<file path="src/rtl/cpu6_bus_pkg.sv">
// Shared types and constants for the CPU6 memory-bus arbitration logic.
package cpu6_bus_pkg;

    localparam int BUS_AW = 16;
    localparam int BUS_DW = 8;

    localparam logic [2:0] OWNER_CPU = 3'd0;

    typedef enum logic [1:0] {
        CPU_OWN = 2'd0,
        HOLD    = 2'd1,
        GRANT   = 2'd2,
        RELEASE = 2'd3
    } arbState_t;

endpackage

</file>
<file path="src/rtl/cpu6_bus_arbiter_rr_picker.sv">
// Combinational round-robin picker: first set request at or above ptr, wrapping.
module rr_picker #(
    parameter int N  = 2,
    parameter int PW = (N > 1) ? $clog2(N) : 1
) (
    input  logic [N-1:0]  req,
    input  logic [PW-1:0] ptr,
    output logic [N-1:0]  pick,
    output logic [PW-1:0] idx,
    output logic          any
);

    localparam int unsigned NU = N;

    always_comb begin
        int unsigned j;
        pick = '0;
        idx  = '0;
        any  = 1'b0;
        j    = 0;
        for (int unsigned i = 0; i < NU; i++) begin
            j = 32'(ptr) + i;
            if (j >= NU) j = j - NU;
            if (!any && req[j]) begin
                any     = 1'b1;
                pick[j] = 1'b1;
                idx     = PW'(j);
            end
        end
    end

endmodule

</file>
<file path="src/rtl/cpu6_bus_arbiter.sv">
// Shares the CPU6 bus between the CPU (default owner) and NUM_DMA round-robin
// DMA requesters; the CPU is stalled via cpu_hold only at bus-cycle boundaries.
module cpu6_bus_arbiter
    import cpu6_bus_pkg::*;
#(
    parameter int NUM_DMA   = 2,
    parameter int MAX_BURST = 16
) (
    input  logic                      clock,
    input  logic                      reset,
    input  logic [BUS_AW-1:0]         cpu_addr,
    input  logic [BUS_DW-1:0]         cpu_wdata,
    input  logic                      cpu_we,
    input  logic                      cpu_cycle_end,
    output logic                      cpu_hold,
    input  logic [NUM_DMA-1:0]        dma_req,
    output logic [NUM_DMA-1:0]        dma_gnt,
    input  logic [NUM_DMA*BUS_AW-1:0] dma_addr,
    input  logic [NUM_DMA*BUS_DW-1:0] dma_wdata,
    input  logic [NUM_DMA-1:0]        dma_we,
    output logic [BUS_AW-1:0]         bus_addr,
    output logic [BUS_DW-1:0]         bus_wdata,
    output logic                      bus_we,
    output logic [2:0]                bus_owner
);

    localparam int IDX_W = (NUM_DMA > 1) ? $clog2(NUM_DMA) : 1;
    localparam int CNT_W = $clog2(MAX_BURST + 1);
    localparam logic [CNT_W-1:0] BURST_LAST = CNT_W'(MAX_BURST);
    localparam logic [IDX_W-1:0] IDX_LAST   = IDX_W'(NUM_DMA - 1);

    arbState_t          state;
    logic               credit;
    logic [IDX_W-1:0]   rrPtr;
    logic [CNT_W-1:0]   beatCnt;
    logic [CNT_W-1:0]   beatNext;
    logic [NUM_DMA-1:0] winOh;
    logic [IDX_W-1:0]   winIdx;
    logic [IDX_W-1:0]   ptrAfterWin;
    logic               winReq;

    logic [NUM_DMA-1:0] pickOh;
    logic [IDX_W-1:0]   pickIdx;
    logic               pickAny;

    rr_picker #(
        .N  (NUM_DMA),
        .PW (IDX_W)
    ) uPick (
        .req  (dma_req),
        .ptr  (rrPtr),
        .pick (pickOh),
        .idx  (pickIdx),
        .any  (pickAny)
    );

    assign winReq      = |(dma_req & winOh);
    assign ptrAfterWin = (winIdx == IDX_LAST) ? '0 : winIdx + 1'b1;
    assign beatNext    = (beatCnt == BURST_LAST) ? beatCnt : beatCnt + 1'b1;

    // Outputs are registered from the next-state decision, so they change
    // in the same cycle the state does.
    always_ff @(posedge clock or negedge reset) begin
        if (!reset) begin
            state     <= CPU_OWN;
            credit    <= 1'b1;
            rrPtr     <= '0;
            beatCnt   <= '0;
            winOh     <= '0;
            winIdx    <= '0;
            cpu_hold  <= 1'b0;
            dma_gnt   <= '0;
            bus_owner <= OWNER_CPU;
        end else begin
            case (state)
                CPU_OWN: begin
                    if (cpu_cycle_end) credit <= 1'b1;
                    if (credit && pickAny) begin
                        state    <= HOLD;
                        winOh    <= pickOh;
                        winIdx   <= pickIdx;
                        cpu_hold <= 1'b1;
                    end
                end
                HOLD: begin
                    if (!winReq) begin
                        state    <= CPU_OWN;
                        cpu_hold <= 1'b0;
                    end else if (cpu_cycle_end) begin
                        state     <= GRANT;
                        beatCnt   <= '0;
                        credit    <= 1'b0;
                        dma_gnt   <= winOh;
                        bus_owner <= 3'(winIdx) + 3'd1;
                    end
                end
                GRANT: begin
                    beatCnt <= beatNext;
                    if (!winReq || beatNext == BURST_LAST) begin
                        state     <= RELEASE;
                        dma_gnt   <= '0;
                        bus_owner <= OWNER_CPU;
                        rrPtr     <= ptrAfterWin;
                    end
                end
                RELEASE: begin
                    state    <= CPU_OWN;
                    cpu_hold <= 1'b0;
                end
                default: begin
                    state    <= CPU_OWN;
                    cpu_hold <= 1'b0;
                    dma_gnt  <= '0;
                end
            endcase
        end
    end

    always_comb begin
        logic weSel;
        bus_addr  = cpu_addr;
        bus_wdata = cpu_wdata;
        weSel     = cpu_we;
        for (int unsigned i = 0; i < NUM_DMA; i++) begin
            if (bus_owner == 3'(i + 1)) begin
                bus_addr  = dma_addr[i*BUS_AW +: BUS_AW];
                bus_wdata = dma_wdata[i*BUS_DW +: BUS_DW];
                weSel     = dma_we[i];
            end
        end
        bus_we = weSel && (state != RELEASE);
    end

endmodule

</file>
<file path="config.mk">
export PLATFORM = asap7
export DESIGN_NAME = cpu6_bus_arbiter
export DESIGN_NICKNAME = d
export VERILOG_FILES = /design/src/rtl/cpu6_bus_pkg.sv /design/src/rtl/cpu6_bus_arbiter_rr_picker.sv /design/src/rtl/cpu6_bus_arbiter.sv
export SDC_FILE = /design/constraint.sdc
export NUM_CORES = 1
export LEC_CHECK = 0
export BUFFER_PORTS_ARGS = -buffer_cell BUFx3_ASAP7_75t_R
export CAP_MARGIN = 20
export CORE_MARGIN = 0.75
export CORE_UTILIZATION = 40
export CORNER = BC
export DETAILED_ROUTE_END_ITERATION = 16
export GPL_TIMING_DRIVEN = 0
export HOLD_SLACK_MARGIN = 12.0
export PLACE_DENSITY_LB_ADDON = 0.15
export SLEW_MARGIN = 5
export SYNTH_ARGS = -nofsm -noshare
export SYNTH_HDL_FRONTEND = slang
export SYNTH_SLANG_ARGS = --single-unit
</file>
<file path="constraint.sdc">
# times in ps, capacitances in fF
create_clock -name clock -period 370 [get_ports clock]
set_clock_uncertainty 20 [all_clocks]
set_input_delay 55.5 -clock clock [delete_from_list [all_inputs] [get_ports clock]]
set_output_delay 55.5 -clock clock [all_outputs]
set_load 1 [all_outputs]
</file>
# Word level (Yosys, flattened, before mapping)
# Cells that the tools add are included.
# W data, S select, Z words.
word_totals:
  regBits: 18
  in_bits: 80
  out_inout_bits: 31
  elab_cells: 105
op_classes:
  addsub: 6
  n_lt_le_gt_ge: 6
  eq_ne: 15
  n_mux: 47
  bitwise: 2
  reduce_logical: 20
ops:
  columns: ["op", "count"]
  rows:
  - ["$ge A32 B1 Y1 const B", 2]
  - ["$lt A32 B2 Y1 const B", 2]
  - ["$mux W32", 2]
  - ["$ge A32 B2 Y1 const B", 1]
  - ["$mux W16", 2]
  - ["$sub A32 B2 Y32 const B", 1]
  - ["$mux W1", 18]
  - ["$mux W2", 9]
  - ["$mux W8", 2]
  - ["$mux W5", 3]
  - ["$ne A2 B2 Y1 const B", 7]
  - ["$eq A5 B5 Y1 const B", 2]
  - ["$pmux W5 S2", 1]
  - ["$mux W3", 3]
  - ["$reduce_and A3 Y1", 3]
  - ["$pmux W2 S4", 1]
  - ["$reduce_and A4 Y1", 2]
  - ["$pmux W3 S2", 1]
  - ["$add A5 B1 Y5 const B", 1]
  - ["$logic_and A1 B1 Y1", 5]
  - ["$add A1 B1 Y2 const B", 2]
  - ["$eq A2 B2 Y1 const B", 2]
  - ["$pmux W2 S2", 1]
  - ["$reduce_and A2 Y1", 2]
  - ["other kinds (18)", 21]

# Logic depth before layout (Yosys ltp)
# Gate-level depths: netlist of the first run.
depth:
  depth_word: 11
  mapped_depth: 6
  ltp_nobuf: 5

# Cells and area by module
# From an unflattened synthesis of the first run, not the netlist that was laid out.
hier_totals:
  cells_unflattened: 257
  hier_area_um2: 28.037
modules_own_cells:
  columns: ["mod", "n_inst", "cells_per_inst", "area_per_inst_um2", "seq_area_each_um2"]
  rows:
  - ["cpu6_bus_arbiter", 1, 252, 27.571, 6.444]
  - ["rr_picker", 1, 5, 0.467, 0.000]

# Worst setup path before layout of the first run
# Ideal clock, no wire load.
synth_path:
  path_kind: "register to output"
  from: "register bus_owner[0]"
  to: "output bus_addr[7]"
  arrival_ps: 141.2
  required_time_ps: 294.5
  path_slack_ps: 153.3
  path_stages_with_launch: 6
  n_path_buf: 3
  cell_sequence: "DFFASRHQNx1 BUFx2 BUFx2 BUFx2 OA211x2 AOI21x1"
synth_between:
  elab_chain_cells: 3
  elab_cells_between_ends: 4
  classes_between: "eq/ne: 2; mux: 2"
synth_rtl:
  columns: ["item", "line", "rtl"]
  rows:
  - ["start: declaration", "cpu6_bus_arbiter.sv:24", "output logic [2:0] bus_owner"]
  - ["start signal: assignment", "cpu6_bus_arbiter.sv:94", "bus_owner <= 3'(winIdx) + 3'd1;"]
  - ["$eq A3 B1 Y1", "cpu6_bus_arbiter.sv:125", "if (bus_owner == 3'(i + 1)) begin"]
  - ["$mux W16", "cpu6_bus_arbiter.sv:125", null]
  - ["$mux W16 (*)", "cpu6_bus_arbiter.sv:125", null]
  - ["end: declaration", "cpu6_bus_arbiter.sv:21", "output logic [BUS_AW-1:0] bus_addr,"]
# Every way passes the cells marked *; elsewhere a longest branch is shown, timed or not.

# Final worst setup path of the first run
layout_path:
  from: "register bus_owner[0]"
  to: "output bus_wdata[3]"
layout_between:
  elab_chain_cells: 3
  elab_cells_between_ends: 4
  classes_between: "eq/ne: 2; mux: 2"
layout_rtl:
  columns: ["item", "line", "rtl"]
  rows:
  - ["$eq A3 B1 Y1", "cpu6_bus_arbiter.sv:125", null]
  - ["$mux W8", "cpu6_bus_arbiter.sv:125", null]
  - ["$mux W8 (*)", "cpu6_bus_arbiter.sv:125", null]
  - ["end: declaration", "cpu6_bus_arbiter.sv:22", "output logic [BUS_DW-1:0] bus_wdata,"]
# Marks and branches as above.

==> Implementation_results.wiki, run 1 <==
{| class="wikitable"
! Metric !! Value
|-
| Top achievable clock speed || 3.57 GHz
|-
| Width of the chip || 9.75 um
|-
| DR pass1 iterations || 2
|-
| Number of rows in the core area || 30
|-
| Crit path required time || 295 ps
|-
| Switching part of the total power || 0.439
|-
| Sum of routed wire segments on M2 || 273 um
|-
| CP max FO || 10
|-
| Global-route congestion overflow total || 0
|-
| Final setup violation count || 0
|-
| Routed vias/inst || 6.25
|-
| Number of diodes || 0
|-
| Clock transition time at the flip-flop clock pins of the worst setup and hold paths || 20 ps
|-
| Post-synth top area cell || DFFASRHQNx1_ASAP7_75t_R
|-
| Fraction of power consumed by sequential logic || 0.153
|-
| Number of max-cap violations || 0
|-
| Pwr dens || 19200 nW/um^2
|-
| Count of H-tree levels built during CTS || 1
|-
| Final count of hold timing violations || 0
|-
| Cell Int Power || 427 uW
|-
| Vias in the first global route || 2626
|-
| Fraction of power consumed by the clock network || 0.045
|-
| Unrepaired setup endpoints after global routing || false
|-
| Final period demand of the worst path || 280 ps
|-
| Sort of element at the start of the critical path || flop
|-
| Hold Crit Class || in -> async
|-
| Run status || finished clean
|-
| Critical path class || reg -> out
|-
| Switching power total || 333 uW
|-
| Violation count after the first detailed-routing iteration || 46
|-
| Fraction of post-synthesis cell area in the top cell type by area || 0.209
|-
| Routed len/inst || 1.59 um
|-
| Wire length on M4 || 70 um
|-
| Placeable core area || 66.5 sq um
|-
| Clock Tree Root || BUFx2_ASAP7_75t_R
|-
| Total wire length after detailed routing || 699 um
|-
| Clock Path Buffers || 2
|-
| Number of nets still failing antenna checks after routing || 0
|-
| Starting density of the core || 0.410
|-
| Cell Area, Synth || 27.2 sq um
|-
| Fraction of layout cells with a size suffix above 1 || 0.480
|-
| Type of element capturing the critical path || output port
|-
| Die Span Y || 9.75 um
|-
| Top cells by area in the synthesized netlist || DFFASRHQNx1_ASAP7_75t_R, AO21x1_ASAP7_75t_R, OA211x2_ASAP7_75t_R
|-
| Worst endpoint data arrival time || 205 ps
|-
| Yosys cell types || 29
|-
| Detailed-route DRC error count || 0
|-
| Setup TNS || 0 ps
|-
| M3 WL || 311 um
|-
| Sum of net half-perimeters after detailed placement || 567 um
|-
| Setup slack on the worst flop-to-flop path || 170 ps
|-
| Remaining max-slew budget at the tightest pin || 0.835
|-
| Synthesis warning total || 1
|-
| Largest net degree at the start of global routing || 16
|-
| Clock tree from TritonCTS || built
|-
| Pin slew with the least headroom to its limit || 52.7 ps
|-
| Gr usage total || 0.0891
|-
| Synth-to-Final Area Change || 45.0%
|-
| I/O pin count || 111
|-
| Part of the power in combinational logic || 0.802
|-
| Share of the yosys chip area belonging to registers || 0.209
|-
| Max-slew violations || 0
|-
| Via total after detailed routing || 2758
|-
| Worst IR Drop VDD || 3.33 mV
|-
| Number of nets at the end of the flow || 462
|-
| Die footprint || 95.1 sq um
|-
| Num CTS Buffers || 3
|-
| Gate count after technology mapping || 253
|-
| Total of flip-flops plus latches after synthesis || 15
|-
| Total clock sinks || 15
|-
| First-pass GRT wire length || 1.13 mm
|-
| Filler cell count in the final layout || 394
|-
| Worst-skew pair later-pin latency || 32 ps
|-
| Syn Area/Cell || 0.108 sq um
|-
| GPL Wtd Cong || 0.562
|-
| Ratio of final minimum period to clock period || 0.758
|-
| Post-route worst hold slack || 12.0 ps
|-
| Leak Pwr || 22.8 nW
|-
| Number of buffers inserted by port buffering || 109
|}
==> path summary, 6_finish.rpt <==
kind | startpoint | to | depth (start not counted)
worst max register to register | beatCnt[2] | rrPtr | 5
min in group clock | cpu_cycle_end | credit | 2
worst min register to register | winOh[0] | winOh[0] | 1
max in group asynchronous | reset | credit | 2
worst min-delay path | reset | beatCnt[0] | 2
worst max-delay path | bus_owner[0] | bus_wdata[3] | 6
==> critical path: stages (launching register included) <==
cell and delay, ps:
DFFASRHQNx1_ASAP7_75t_R 41, BUFx2_ASAP7_75t_R 23, BUFx2_ASAP7_75t_R 29, BUFx2_ASAP7_75t_R 28, OA211x2_ASAP7_75t_R 26, AOI21x1_ASAP7_75t_R 10, BUFx3_ASAP7_75t_R 14
==> state kept, by name (all words and copies together), names as in the netlist <==
register / count
beatCnt: 5
bus_owner: 2
state: 2
winOh: 2
cpu_hold: 1
credit: 1
dma_gnt: 1
rrPtr: 1
==> through the flow <==
step                utilization  cell area [sq um]  total power, mW  cells  worst slack, ps
floorplan                     -               27.8            0.548    267              153
global placement          0.589               39.1            0.727    436              130
detailed placement        0.589               39.1            0.730    436              127
CTS                       0.594               39.5            0.764    441             88.8
global route              0.594               39.5            0.792    441             80.4
finish                    0.594               39.5            0.760    441             89.7
==> what timing repair did <==
item	CTS	global route
setup buffers	0	0
gates resized for setup	0	0
endpoints found under the hold margin	15	0
hold buffers	1	0
==> routing by layer <==
metal / track usage / share of wire / up-vias
M6: 0 / 0 / 0
M2: 0.205 / 0.39 / 1418
M7: 0 / 0 / -
M1: - / - / 1091
M3: 0.165 / 0.44 / 186
M4: 0.0198 / 0.10 / 63
M5: 0.0446 / 0.062 / 0
==> layout by cell type, fill, tap and decap left out, drive strengths merged, types with 2 or more instances in the layout <==
cell,n
BUF,136
AO21,38
INV,36
NAND2,30
NOR2,27
OA211,26
AOI21,25
DFFASRHQN,15
TIEHI,15
AND3,7
OA21,5
AND2,3
OR2,3
OR3,3
AOI22,2
AND4,2
==> synth_stat cells <==
cell type / number
BUFx2_ASAP7_75t_R: 19
TIELOx1_ASAP7_75t_R: 1
NOR3x2_ASAP7_75t_R: 1
AND5x2_ASAP7_75t_R: 1
DFFASRHQNx1_ASAP7_75t_R: 15
AO21x1_ASAP7_75t_R: 35
AND3x2_ASAP7_75t_R: 1
AO32x1_ASAP7_75t_R: 1
AO221x1_ASAP7_75t_R: 1
NOR2x1_ASAP7_75t_R: 27
AOI22x1_ASAP7_75t_R: 2
OA21x2_ASAP7_75t_R: 5
OAI22x1_ASAP7_75t_R: 1
NAND2x1_ASAP7_75t_R: 30
INVx1_ASAP7_75t_R: 32
TIEHIx1_ASAP7_75t_R: 1
INVx2_ASAP7_75t_R: 4
OAI21x1_ASAP7_75t_R: 1
AO21x2_ASAP7_75t_R: 3
OR2x2_ASAP7_75t_R: 3
AND3x1_ASAP7_75t_R: 6
AND4x1_ASAP7_75t_R: 2
AOI221x1_ASAP7_75t_R: 1
AND2x2_ASAP7_75t_R: 3
OR3x1_ASAP7_75t_R: 3
BUFx6f_ASAP7_75t_R: 2
OA211x2_ASAP7_75t_R: 26
AOI21x1_ASAP7_75t_R: 25
BUFx4f_ASAP7_75t_R: 1
==> final cells by class <==
type | count | area (sq um) | share of cell area
clock buffers | 4 | 0.292 | 0.00738
repair buffers | 110 | 9.61 | 0.243
plain buffers | 22 | 1.79 | 0.0454
inverters | 36 | 1.63 | 0.0413
tie cells | 16 | 0.700 | 0.0177
multi-input cells | 178 | 18.0 | 0.457
flip-flops and latches | 15 | 5.69 | 0.144
well taps | 60 | 1.75 | 0.0443
==> cell families (layout without fill, tap and decap cells) <==
kind of cell           count (synthesis)  after routing  synth area share
other                                  2             16           0.00321
and+or+nand+nor                       77             77             0.264
buffers and inverters                 58            172             0.126
DFF                                   15             15             0.209
AOI/OAI and AO/OA                    101            101             0.398
==> power by group through the flow <==
stage               sequential [mW]  clock [mW]  combinational (mW)
floorplan                     0.116           0               0.432
CTS                           0.116      0.0346               0.613
global route                  0.118      0.0365               0.637
finish                        0.116      0.0342               0.610
global placement              0.118           0               0.609
detailed placement            0.118           0               0.611
Note: power is estimated with default switching activity, not from simulation.
==> inputs of run 2 (changes only) <==
Settings changed: ABC_AREA set to 1.
Clock period 370 ps to 230 ps, I/O delays scaled along.
==> run 2 against run 1 <==
Net effect: critical path type unchanged; clock power rose by 130%; global-route usage fell by 0.061 points; non-clock buffer count fell by 1; largest cell class unchanged; die area fell by 12%; area after synthesis fell by 14%; the run now ends with negative setup slack unresolved; first-iteration DRC count fell by 72%; largest power group unchanged; sequential cell count did not move; sequential power rose by 51%; synthesized cell count fell by 15%.
==> Implementation_results.wiki, run 2 <==
{| class="wikitable"
! Metric !! Value
|-
| Final period demand of the worst path || 252 ps
|-
| Die Span Y || 9.17 um
|-
| Clock transition time at the flip-flop clock pins of the worst setup and hold paths || 21 ps
|-
| Place WS || 2.87 ps
|-
| Slowest stage delay, CP || 48 ps
|-
| Number of nets at the end of the flow || 430
|-
| Leak Pwr || 21.0 nW
|-
| Crit path required time || 176 ps
|-
| Starting density of the core || 0.409
|-
| Final setup violation count || 25
|-
| First-pass GRT wire length || 984 um
|-
| Hold Crit Class || in -> reg
|-
| Leading cell types in the layout, fill and taps excluded || BUFx3_ASAP7_75t_R, INVx1_ASAP7_75t_R, OAI21x1_ASAP7_75t_R
|-
| Clock Path Buffers || 2
|-
| Switching power total || 513 uW
|-
| Fraction of post-synthesis cell area in the top cell type by area || 0.242
|-
| Syn Area/Cell || 0.110 sq um
|-
| Pin slew with the least headroom to its limit || 51.6 ps
|-
| RR Endpoint || dma_gnt[0]
|-
| Number of diodes || 0
|-
| Total of flip-flops plus latches after synthesis || 15
|-
| Routed vias/inst || 5.63
|-
| Sort of element at the start of the critical path || flop
|-
| Unrepaired setup endpoints after global routing || true
|-
| Max-slew violations || 0
|-
| Endpoint, Worst Hold || rrPtr
|-
| I/O pin count || 111
|-
| M3 WL || 268 um
|-
| Total clock sinks || 15
|-
| Fraction of layout cells with a size suffix above 1 || 0.507
|-
| Num CTS Buffers || 3
|-
| Global-route congestion overflow total || 0
|-
| Sum of routed wire segments on M2 || 232 um
|-
| CP max FO || 10
|-
| Top achievable clock speed || 3.97 GHz
|-
| Final critical-path setup slack || -21.9 ps
|-
| Utilization of the core after routing || 0.639
|-
| Placed Instance Area || 35.3 sq um
|-
| Width of the chip || 9.17 um
|-
| Remaining max-slew budget at the tightest pin || 0.839
|-
| Worst r2r src || beatCnt[2]
|-
| Wire length on M4 || 59 um
|-
| Number of nets still failing antenna checks after routing || 0
|-
| Final count of hold timing violations || 0
|-
| Main flop type after synthesis || DFFASRHQNx1_ASAP7_75t_R
|-
| CP startpoint || bus_owner[0]
|-
| Multi-input logic area || 14.4 sq um
|-
| Filler cell count in the final layout || 352
|-
| Cell Int Power || 730 uW
|-
| Post-synth top area cell || DFFASRHQNx1_ASAP7_75t_R
|-
| Crit-path most repeated cell || INVx2_ASAP7_75t_R
|-
| Run status || finished with violations
|-
| Gr usage total || 0.0885
|-
| Die footprint || 84.0 sq um
|-
| Count of H-tree levels built during CTS || 1
|-
| Leading cell type by number of instances after synthesis || INVx1_ASAP7_75t_R
|-
| Routed len/inst || 1.47 um
|-
| Number of rows in the core area || 28
|-
| Top cells by count, synth || INVx1_ASAP7_75t_R, OAI21x1_ASAP7_75t_R, AO21x1_ASAP7_75t_R, OA21x2_ASAP7_75t_R, DFFASRHQNx1_ASAP7_75t_R
|-
| Violation count after the first detailed-routing iteration || 13
|-
| Worst-skew pair later-pin latency || 32 ps
|-
| Sum of net half-perimeters after detailed placement || 510 um
|-
| Ratio of final minimum period to clock period || 1.10
|-
| Largest net degree at the start of global routing || 16
|-
| Sequential standard cell area || 5.69 sq um
|-
| Cell Area, Synth || 23.5 sq um
|-
| Flip-flop count of the largest register, all copies and words added || 5
|-
| GPL Wtd Cong || 0.567
|-
| Total wire length after detailed routing || 597 um
|-
| Worst endpoint data arrival time || 197 ps
|-
| Type of element capturing the critical path || output port
|-
| Gate count after technology mapping || 214
|-
| Summed area of non-filler cells in the final layout || 36.8 sq um
|-
| Placeable core area || 57.6 sq um
|-
| Top cells by area in the synthesized netlist || DFFASRHQNx1_ASAP7_75t_R, OAI21x1_ASAP7_75t_R, OA21x2_ASAP7_75t_R
|-
| Critical path class || reg -> out
|-
| Switching part of the total power || 0.413
|-
| Setup slack on the worst flop-to-flop path || 28 ps
|-
| Pwr dens || 33800 nW/um^2
|-
| Clock Tree Root || BUFx2_ASAP7_75t_R
|-
| Vias in the first global route || 2174
|-
| Cell breakdown of the critical path || INVx2, NOR2x1, INVx2, BUFx6f, OAI21x1, AO21x1, OA21x2, BUFx3
|-
| Clock tree from TritonCTS || built
|-
| Synth-to-Final Area Change || 56.5%
|-
| Worst hold path depth || 5
|-
| Violations in the final reports || negative setup slack
|-
| Yosys cell types || 26
|-
| Most common cell after layout, fill and taps aside || BUFx3_ASAP7_75t_R
|-
| Worst IR Drop VDD || 7.70 mV
|-
| Most flop-heavy register || beatCnt
|-
| Setup TNS || -496 ps
|-
| Hold Path Origin || dma_req[1]
|-
| Number of max-cap violations || 0
|-
| Part of the power in combinational logic || 0.795
|-
| Library cell contributing the largest single delay on the critical path || DFFASRHQNx1_ASAP7_75t_R
|-
| Detailed-route DRC error count || 0
|-
| Fraction of power consumed by sequential logic || 0.140
|-
| Synthesis warning total || 1
|-
| Ys async rst share || 1.00
|-
| Via total after detailed routing || 2281
|-
| DR pass1 iterations || 2
|-
| Fraction of power consumed by the clock network || 0.064
|-
| Share of the yosys chip area belonging to registers || 0.242
|-
| Reg2reg path depth || 8
|-
| Number of buffers inserted by port buffering || 109
|}
-- run 2: changes by cell type in the layout (fill, tap and decap cells not counted), moves of 4 or more --
cell                 change
OAI21x1_ASAP7_75t_R     +35
OA211x2_ASAP7_75t_R     -26
OA21x2_ASAP7_75t_R      +22
AOI21x1_ASAP7_75t_R     -20
NOR2x1_ASAP7_75t_R      -20
NAND2x1_ASAP7_75t_R     -19
BUFx2_ASAP7_75t_R       -11
INVx1_ASAP7_75t_R       +10
AO21x1_ASAP7_75t_R       -5
BUFx6f_ASAP7_75t_R       +5
BUFx3_ASAP7_75t_R        +4
-- run 2: cell type report --
cell class,instances,share of cell area
Sequential cell,15,0.155
Tap cell,56,0.0444
Timing Repair Buffer,117,0.276
Multi-Input combinational cell,136,0.392
Tie cell,16,0.0190
Inverter,47,0.0586
Clock buffer,4,0.0123
Buffer,14,0.0432
-- run 2: repair_timing --
action,4_1_cts,5_1_grt
hold buffers,5,0
gates resized for setup,15,0
pin swaps,2,0
hold endpoints to repair,18,0
endpoints found under the setup margin,25,25
setup buffers,3,0
-- run 2: worst max path at each step --
stage                   endpoint  slack [ps]
finish               bus_addr[9]         -22
global route        bus_wdata[6]         -30
CTS                 bus_addr[13]         -22
detailed placement   bus_addr[9]           3
global placement     bus_addr[9]           3
floorplan           bus_addr[14]          25
-- run 2: kinds of logic (layout without fill, tap and decap cells) --
| family | after synthesis | in the layout | synth area share |
|---|---|---|---|
| compound gates | 104 | 104 | 0.467 |
| buf+inv | 61 | 182 | 0.144 |
| simple gates | 29 | 29 | 0.122 |
| flops | 15 | 15 | 0.242 |
| xor+xnor | 3 | 3 | 0.0217 |
| other cells | 2 | 16 | 0.00372 |
-- run 2: critical path: cells and delay by family, from the launching register on --
kind,cells,cell delay (ps)
compound gates,3,39
buf+inv,4,63
flops,1,48
simple gates,1,13
-- run 2: power groups by stage --
stage          clock network [mW]  registers [mW]  logic [mW]
2_1_floorplan                   0           0.175       0.676
3_3_place_gp                    0           0.178       0.951
3_5_place_dp                    0           0.179       0.955
4_1_cts                    0.0810           0.175       0.997
5_1_grt                    0.0838           0.178        1.04
6_report                   0.0799           0.175       0.988
-- run 2: layer usage --
layer  vias up  GRT usage  part of all wire
M3         160      0.165              0.45
M7           -          0                 0
M2        1127      0.205              0.39
M5           0     0.0412             0.060
M1         941          -                 -
M4          53     0.0197             0.099
M6           0          0                 0
-- run 2: metrics by stage --
stage | std cells | power [mW] | hold slack (ps)
after floorplan | 228 | 0.851 | -11.3
after global placement | 393 | 1.13 | 17.8
after detailed placement | 393 | 1.13 | 18.2
after CTS | 405 | 1.25 | 12.5
after global routing | 405 | 1.30 | 14.2
final | 405 | 1.24 | 12.7
